## src/rtl/mips_run_ctrl_pkg.sv

```systemverilog
// Shared state encoding and status codes for the MIPS CPU run controller.
package mips_run_ctrl_pkg;

  typedef enum logic [2:0] {
    S_IDLE,
    S_RESET,
    S_CHECK,
    S_RUN,
    S_PASS,
    S_TIMEOUT,
    S_NOSTART
  } run_state_t;

  localparam logic [1:0] ST_NONE    = 2'd0;
  localparam logic [1:0] ST_PASS    = 2'd1;
  localparam logic [1:0] ST_TIMEOUT = 2'd2;
  localparam logic [1:0] ST_NOSTART = 2'd3;

endpackage

```

## src/rtl/mips_run_chan.sv

```systemverilog
// Per-core channel: halt flag, $v0 capture and registered clock-enable gating.
module mips_run_chan (
  input  logic        clk,
  input  logic        rst,
  input  logic        clear,
  input  logic        run,
  input  logic        pause,
  input  logic        en,
  input  logic        active,
  input  logic [31:0] register_v0,
  output logic        halted,
  output logic        halted_nxt,
  output logic        clk_enable,
  output logic [31:0] v0_capture
);

  logic hit;

  // First edge in RUN where the core reports inactive; suppressed while paused.
  assign hit        = run & ~pause & ~active & ~halted;
  assign halted_nxt = ~clear & (halted | hit);

  always_ff @(posedge clk or posedge rst) begin
    if (rst) begin
      halted     <= 1'b0;
      clk_enable <= 1'b0;
      v0_capture <= '0;
    end else begin
      halted     <= halted_nxt;
      clk_enable <= en & ~halted_nxt & ~(run & pause);
      if (clear)    v0_capture <= '0;
      else if (hit) v0_capture <= register_v0;
    end
  end

endmodule

```

## src/rtl/mips_cpu_run_controller.sv

```systemverilog
// Reset/check/run/timeout sequencer for N lockstep MIPS cores.
// Optional RUN_CTRL_PAUSE_EN adds a pause input that stalls the RUN phase.
module mips_cpu_run_controller
  import mips_run_ctrl_pkg::*;
#(
  parameter int N_CPU          = 1,
  parameter int TIMEOUT_CYCLES = 10000,
  parameter int RESET_CYCLES   = 1,
  parameter int CNT_W          = $clog2(TIMEOUT_CYCLES + 1)
) (
  input  logic                 clk,
  input  logic                 reset,
  input  logic                 start,
`ifdef RUN_CTRL_PAUSE_EN
  input  logic                 pause,
`endif
  output logic                 cpu_reset,
  output logic [N_CPU-1:0]     clk_enable,
  input  logic [N_CPU-1:0]     active,
  input  logic [32*N_CPU-1:0]  register_v0,
  output logic [32*N_CPU-1:0]  v0_capture,
  output logic [N_CPU-1:0]     halted,
  output logic                 busy,
  output logic [1:0]           status,
  output logic [CNT_W-1:0]     cycle_count
);

  localparam int RC_W = (RESET_CYCLES > 1) ? $clog2(RESET_CYCLES) : 1;

  run_state_t       state, nxt;
  logic [RC_W-1:0]  rcnt;
  logic [1:0]       status_nxt;
  logic             clear, run, en, pause_w;
  logic [N_CPU-1:0] halted_nxt;

`ifdef RUN_CTRL_PAUSE_EN
  assign pause_w = pause;
`else
  assign pause_w = 1'b0;
`endif

  assign run = (state == S_RUN);
  assign en  = (nxt == S_RESET) || (nxt == S_CHECK) || (nxt == S_RUN);

  always_comb begin
    nxt        = state;
    status_nxt = status;
    clear      = 1'b0;
    case (state)
      S_IDLE, S_PASS, S_TIMEOUT, S_NOSTART:
        if (start) begin
          nxt        = S_RESET;
          status_nxt = ST_NONE;
          clear      = 1'b1;
        end
      S_RESET:
        if (rcnt == RC_W'(RESET_CYCLES - 1)) nxt = S_CHECK;
      S_CHECK:
        if (&active) nxt = S_RUN;
        else begin
          nxt        = S_NOSTART;
          status_nxt = ST_NOSTART;
        end
      S_RUN:
        // Completion is tested first so a halt on the timeout edge still passes.
        if (&halted_nxt) begin
          nxt        = S_PASS;
          status_nxt = ST_PASS;
        end else if (!pause_w && cycle_count == CNT_W'(TIMEOUT_CYCLES - 1)) begin
          nxt        = S_TIMEOUT;
          status_nxt = ST_TIMEOUT;
        end
      default: nxt = S_IDLE;
    endcase
  end

  always_ff @(posedge clk or posedge reset) begin
    if (reset) begin
      state       <= S_IDLE;
      rcnt        <= '0;
      cycle_count <= '0;
      status      <= ST_NONE;
      cpu_reset   <= 1'b1;
      busy        <= 1'b0;
    end else begin
      state     <= nxt;
      status    <= status_nxt;
      cpu_reset <= (nxt == S_IDLE) || (nxt == S_RESET);
      busy      <= en;
      if (clear)                rcnt <= '0;
      else if (state == S_RESET) rcnt <= rcnt + RC_W'(1);
      if (clear)
        cycle_count <= '0;
      else if ((state == S_CHECK || (run && !pause_w)) &&
               cycle_count != CNT_W'(TIMEOUT_CYCLES))
        cycle_count <= cycle_count + CNT_W'(1);
    end
  end

  for (genvar i = 0; i < N_CPU; i++) begin : g_chan
    mips_run_chan u_chan (
      .clk         (clk),
      .rst         (reset),
      .clear       (clear),
      .run         (run),
      .pause       (pause_w),
      .en          (en),
      .active      (active[i]),
      .register_v0 (register_v0[32*i +: 32]),
      .halted      (halted[i]),
      .halted_nxt  (halted_nxt[i]),
      .clk_enable  (clk_enable[i]),
      .v0_capture  (v0_capture[32*i +: 32])
    );
  end

endmodule
```

## config.mk

```make
export PLATFORM = ihp-sg13g2
export DESIGN_NAME = mips_cpu_run_controller
export DESIGN_NICKNAME = d
export VERILOG_FILES = /design/src/rtl/mips_run_ctrl_pkg.sv /design/src/rtl/mips_run_chan.sv /design/src/rtl/mips_cpu_run_controller.sv
export SDC_FILE = /design/constraint.sdc
export NUM_CORES = 1
export LEC_CHECK = 0
export ABC_CLOCK_PERIOD_IN_PS = 4500
export BUFFER_PORTS_ARGS = -buffer_cell sg13g2_buf_2
export CORE_AREA = 20 20 124 204
export DETAILED_ROUTE_END_ITERATION = 7
export DIE_AREA = 0 0 144 224
export PLACE_DENSITY = 0.42
export SLEW_MARGIN = 25
export SYNTH_ARGS = -nofsm -noshare
export SYNTH_HDL_FRONTEND = slang
export SYNTH_SLANG_ARGS = --single-unit
```

## constraint.sdc

```tcl
create_clock -name clk -period 4.5 [get_ports clk]
set_clock_uncertainty 0.1 [all_clocks]
set_input_delay 0.675 -clock clk [delete_from_list [all_inputs] [get_ports clk]]
set_output_delay 0.675 -clock clk [all_outputs]
set_load 0.03 [all_outputs]
```

==> flow_summary.toml, run 1 <==
[run_status]
status = "completed"

[cts]
insertion_delay_ps = 180
cts_resized = 0
cts_tree = "done"
cts_buffers = 9
postCtsHoldBufs = 0
clock-sinks = 56
clk_pin_slew_ps = 30
htreeDepth = 3
cts_root_buf = "buf_8"
cts_setup_buffers = 0
clk_path_buf_depth = 2

[pwr]
p_per_area_mw_per_mm2 = 313
leakage_nw = 815
p_total_mw = 1.78
ir_drop_mv = 2.91

[final_layout]
fin_nets = 413
utilization = 0.308
areaGrowthSynthToFinish_pct = 23.3
multiInputGateArea_mm2 = 0.00169
drive_gt1_frac = 0.267
fill_cells = 1263
seqCellArea_mm2 = 0.00274
antenna_cells = 0

[timing]
worstMarginPinSlew_ps = 602
slew_viol_final = 0
setup_tns_ps = 0
setup_viol = 0
fmax_ghz = 0.446
drv_fanout = 0
max-slew-margin-rel = 0.760
fin_crit_sh = 0.498
fin_crit_ps = 2240
hold_viol_final = 0
rsz0062_at_grt = "false"

[floorplanning]
die_w_um = 144
core.rowCount = 47
die_h_um = 224
nWellTaps = 0
ioPinCount = 88
core-area_mm2 = 0.0184
die-area_mm2 = 0.0323
initial_core_util = 0.250

[worst_setup_path]
required_ps = 4450
crit_arrival_ps = 2190
critPathCaptureType = "flip-flop"
path_max_fanout = 8
critPathKind = "primary input to flip-flop"
reg2reg_depth = 8
critPathLaunchType = "primary input"

[global_route]
grt_antenna_before_repair = 0
grt_pass1_vias = 2205
grt_max_degree = 9
grt_usage = 0.0458
overflow = 0
grt_pass1_wl_um = 16100

[route]
drc_errors = 0
dr_total_vias = 2112
drtIter0Drc = 54
antenna_left = 0
viasPerCell = 5.63
wl_metal2_um = 5920
firstDrtPassIters = 4
wl_um = 10700
wl_per_cell_um = 28.4
route.metal3.wl_um = 4670
route.metal4.wl_um = 64

[placed_design]
place.gp.congestion = 0.532
hpwl_um = 8520
portBuffers = 87

[synthesis]
synthesis.nets = 304
seq_area_frac_synth = 0.596
avgSynthCellArea_um2 = 17.2
netlist_area_mm2 = 0.00460
synth_cell_types = 27
yosys_warnings = 1
syn_inst = 268
synth_seq_cells = 56

[hold_path]
hold_path_depth = 2
hp-class = "flip-flop to flip-flop"

[flow_run]
maxCapViolCount = 0
-- worst max-delay path, stage by stage --
cell and delay, ps:
buf_2 90, nor4_1 520, buf_1 270, buf_1 170, buf_1 170, buf_1 180, nand2_1 80, o21ai_1 40
-- cells by family (layout without fill, tap and decap cells) --
logic type             Yosys count  count (layout)  share of synthesized area
AND/OR/NAND/NOR                127             127                      0.229
flip-flops                      56              56                      0.596
AO/OA/AOI/OAI                   48              48                     0.0982
buffers and inverters           24             131                     0.0355
XOR/XNOR                        13              13                     0.0410
-- final timing paths --
path,start,endpoint,slack (ps)
hold reg to reg,g_chan[0].u_chan.v0_capture[22],g_chan[0].u_chan.v0_capture[22],190
setup / recovery,active,g_chan[0].u_chan.v0_capture[18],2260
setup reg to reg,state[1],g_chan[0].u_chan.v0_capture[18],2460
min in group asynchronous,reset,cycle_count[7],840
max in group asynchronous,reset,cycle_count[8],2910
hold / removal,g_chan[0].u_chan.v0_capture[22],g_chan[0].u_chan.v0_capture[22],190
-- power breakdown --
part / internal (mW) / switching (mW)
registers: 0.919 / 0.0734
logic: 0.181 / 0.337
clock network: 0.147 / 0.120
total: 1.25 / 0.531
-- flip-flops by register name, summed over array words and instances (netlist names) --
register,cells
g_chan.u_chan.v0_capture,32
cycle_count,14
state,3
status,2
busy,1
cpu_reset,1
g_chan.u_chan.clk_enable,1
g_chan.u_chan.halted,1
rcnt,1
-- through the flow --
step           hold slack, ps  cells  worst slack [ps]  instance area (µm²)
6_report                  191    375              2260                 5670
3_5_place_dp              187    366              2030                 5460
3_3_place_gp              182    366              2130                 5460
4_1_cts                   194    375              2220                 5670
2_1_floorplan             176    268              2540                 4600
5_1_grt                   206    375              2080                 5670
-- cells in the final DEF (no fill, tap or decap) --
cell      Yosys  layout
nor2_1       18      18
buf_2         5      87
a21oi_1       3       3
buf_1         8      24
xor2_1       10      10
and4_1        2       2
xnor2_1       3       3
nand2b_2      1       1
nand2b_1      2       2
a21o_1        3       3
inv_1        11      11
or4_1         2       2
buf_8         0       9
nor3_1        1       1
nor2b_1       1       1
o21ai_1      39      39
nand2_1      76      76
a22oi_1       3       3
nor4_2        1       1
nand4_1       5       5
nand3_1       5       5
nor4_1        4       4
nor2b_2       1       1
nand3b_1      2       2
and2_1        4       4
and3_1        1       1
dfrbpq_1     56      56
nor2_2        1       1
-- routing by layer --
layer / up-vias / share of wire / global-route usage
Metal1: 1150 / - / -
Metal2: 946 / 0.56 / 0.120
Metal3: 16 / 0.44 / 0.0696
Metal4: 0 / 0.0060 / 0
Metal5: - / 0 / 0
-- Yosys cell counts (all sizes together) --
cell type	number	area [µm²]
nor3	1	9.07
nand2	76	552
dfrbpq	56	2740
buf	13	103
a21o	3	38.1
nand2b	3	32.7
a22oi	3	32.5
and2	4	36.3
nand3b	2	25.4
or4	2	29.0
inv	11	59.9
xor2	10	145
nand3	5	45.4
and3	1	12.7
and4	2	29.0
nor2b	2	21.8
nor4	5	65.3
xnor2	3	43.5
nor2	19	142
a21oi	3	27.2
o21ai	39	354
nand4	5	54.4
-- cell type report --
cell class / count / area share
Inverter: 11 / 0.0106
Sequential cell: 56 / 0.484
Clock buffer: 9 / 0.0374
Multi-Input combinational cell: 188 / 0.299
Timing Repair Buffer: 111 / 0.170
No activity file was read; power rests on OpenSTA's default activity.
==> inputs of run 2 (changes only) <==
- ABC_AREA: unset -> 1
- ABC_CLOCK_PERIOD_IN_PS: 4500 -> 2320
- CORE_AREA: 20 20 124 204 -> 20 20 126 207
- DIE_AREA: 0 0 144 224 -> 0 0 146 227
- clock period: 4.5 -> 2.32 ns (I/O delays scaled with it)
==> run 2 against run 1 <==
  * Die area grew 2.7%
  * Critical path depth grew 3
  * Utilization shrank 0.38 points
  * Combinational power grew 120%
  * Critical endpoint is now cycle_count[2]
  * Clock-buffer cell count is the same
  * Design area grew 2.8%
  * Global-route usage grew 0.17 points
  * Power grew 98%
  * Clock power grew 91%
  * Hold slack lost 5.4 ps
  * Largest power group unchanged
==> flow_summary.toml, run 2 <==
[run_status]
status = "completed"

[timing]
max-slew-margin-rel = 0.906
hold_viol_final = 0
drv_fanout = 0
fin_crit_sh = 0.706
slew_viol_final = 0
fmax_ghz = 0.610
worstMarginPinSlew_ps = 237
setup_viol = 0
rsz0062_at_grt = "false"
fin_crit_ps = 1640
setup_tns_ps = 0

[route]
drtIter0Drc = 129
dr_total_vias = 2300
antenna_left = 0
route.metal3.wl_um = 5130
route.metal4.wl_um = 213
viasPerCell = 5.57
wl_um = 11400
firstDrtPassIters = 4
wl_per_cell_um = 27.7
wl_metal2_um = 6100
drc_errors = 0

[placed_design]
place.gp.congestion = 0.541
hpwl_um = 9410
place_area_mm2 = 0.00562
portBuffers = 87

[synthesis]
synth_top_area_cell = "dfrbpq_1"
synth_area_leaders = "dfrbpq_1 58%, nand2_1 9.3%, o21ai_1 8.0%, inv_1 6.5%, nor3_1 2.9%"
yosys_most_used_dff = "dfrbpq_1"
synth_seq_cells = 56
synth_cell_types = 24
synthesis.nets = 341
seq_area_frac_synth = 0.577
netlist_area_mm2 = 0.00476
synth_top_area_frac = 0.577
yosys_warnings = 1
synth_most_common_cell = "nand2_1"
synth_commonest_cells = "61 x nand2_1, 57 x inv_1, 56 x dfrbpq_1"
syn_inst = 305
avgSynthCellArea_um2 = 15.6

[floorplanning]
core.rowCount = 48
die-area_mm2 = 0.0331
core-area_mm2 = 0.0192
die_w_um = 146
initial_core_util = 0.248
ioPinCount = 88
nWellTaps = 0
die_h_um = 227

[pwr]
ir_drop_mv = 6.05
combPwrFrac = 0.320
power_frac_clock = 0.145
p_per_area_mw_per_mm2 = 605
power.switching_mw = 1.11
p_sw_frac = 0.314
p_int_mw = 2.42
leakage_nw = 852
p_seq_frac = 0.535

[final_layout]
fill_cells = 1322
drive_gt1_frac = 0.271
layout_commonest_cell = "buf_2"
fin_nets = 451
utilization = 0.304
reg.largest.list = "g_chan.u_chan.v0_capture x32, cycle_count x14, state x3"
antenna_cells = 0
final_area_mm2 = 0.00583
mostFrequentLayoutCells = "87 x buf_2, 61 x nand2_1, 57 x inv_1"
largest_reg_flops = 32
areaGrowthSynthToFinish_pct = 22.5
regMostFlops = "g_chan.u_chan.v0_capture"

[worst_setup_path]
r2r_slack_ps = 680
cp_cell_sequence = "nand2_2 > nand2_1 > nand2b_2 > inv_2 > nor3_1 > nand2_1 > nand2_1 > inv_1 > buf_1 > a21oi_1 > nor3_1"
max_stage_delay_ps = 230
critPathSlowestCell = "dfrbpq_1"
reg2reg_depth = 11
cp_num_buf_inv = 3
required_ps = 2270
critPathCaptureType = "flip-flop"
crit_arrival_ps = 1580
crit_family = "simple AND/OR/NAND/NOR gates"
critPathLaunchType = "flip-flop"
critPathKind = "flip-flop to flip-flop"
crit_top_cell = "nand2_1"
critPathLaunch = "state[0]"
r2r_end = "cycle_count[2]"
worstReg2RegStart = "state[0]"
path_max_fanout = 8

[flow_run]
maxCapViolCount = 0

[cts]
insertion_delay_ps = 180
htreeDepth = 3
clock-sinks = 56
cts_root_buf = "buf_8"
cts_resized = 0
clk_pin_slew_ps = 30
clk_path_buf_depth = 2
cts_tree = "done"
postCtsHoldBufs = 0
cts_setup_buffers = 0
cts_buffers = 9

[global_route]
overflow = 0
grt_antenna_before_repair = 0
grt_pass1_wl_um = 17000
grt_usage = 0.0476
grt_pass1_vias = 2330
grt_max_degree = 9

[hold_path]
hold_path_depth = 2
hold_path.startpoint = "status[0]"
holdPathEnd = "status[0]"
hp-class = "flip-flop to flip-flop"
[run 2: per-stage QoR]
stage	worst slack, ps	hold WS [ps]	power, mW	instances
finish	682	186	3.53	413
global route	483	203	3.73	413
CTS	677	190	3.58	413
detailed placement	560	180	3.06	404
global placement	624	179	3.06	404
floorplan	683	211	2.64	305
[run 2: worst min-delay path: stages, from the launching register on]
cell      delay [ps]
dfrbpq_1         180
nand2_1           40
nand2_1           40
[run 2: kinds of logic (layout without fill, tap and decap cells)]
family / after synthesis / count (layout) / share of synthesized area
AOI/OAI and AO/OA: 57 / 57 / 0.112
buffers and inverters: 67 / 175 / 0.0839
DFF: 56 / 56 / 0.577
and+or+nand+nor: 125 / 125 / 0.228
[run 2: area by class of cell]
class                           count  area, µm²  area share
Sequential cell                    56       2740       0.471
Multi-Input combinational cell    182       1610       0.277
Timing Repair Buffer              108        942       0.162
Inverter                           58        318      0.0545
Clock buffer                        9        212      0.0364
[run 2: worst max path at each step]
stage	cells past startpoint	to	slack, ps
6_report	11	cycle_count[2]	680
5_1_grt	11	cycle_count[12]	480
2_1_floorplan	1	busy	680
3_5_place_dp	11	cycle_count[2]	560
4_1_cts	11	cycle_count[2]	680
3_3_place_gp	11	cycle_count[2]	620
[run 2: power groups by stage]
stage | Combinational (mW) | Clock (mW) | Sequential (mW)
finish | 1.13 | 0.511 | 1.89
global route | 1.25 | 0.560 | 1.92
CTS | 1.16 | 0.532 | 1.89
detailed placement | 1.16 | 0 | 1.90
global placement | 1.15 | 0 | 1.91
floorplan | 0.510 | 0 | 2.13
[run 2: metal layers]
layer,vias up,GRT usage,share of wire
Metal2,1036,0.124,0.53
Metal4,0,0,0.019
Metal3,34,0.0724,0.45
Metal5,-,0,0
Metal1,1230,-,-
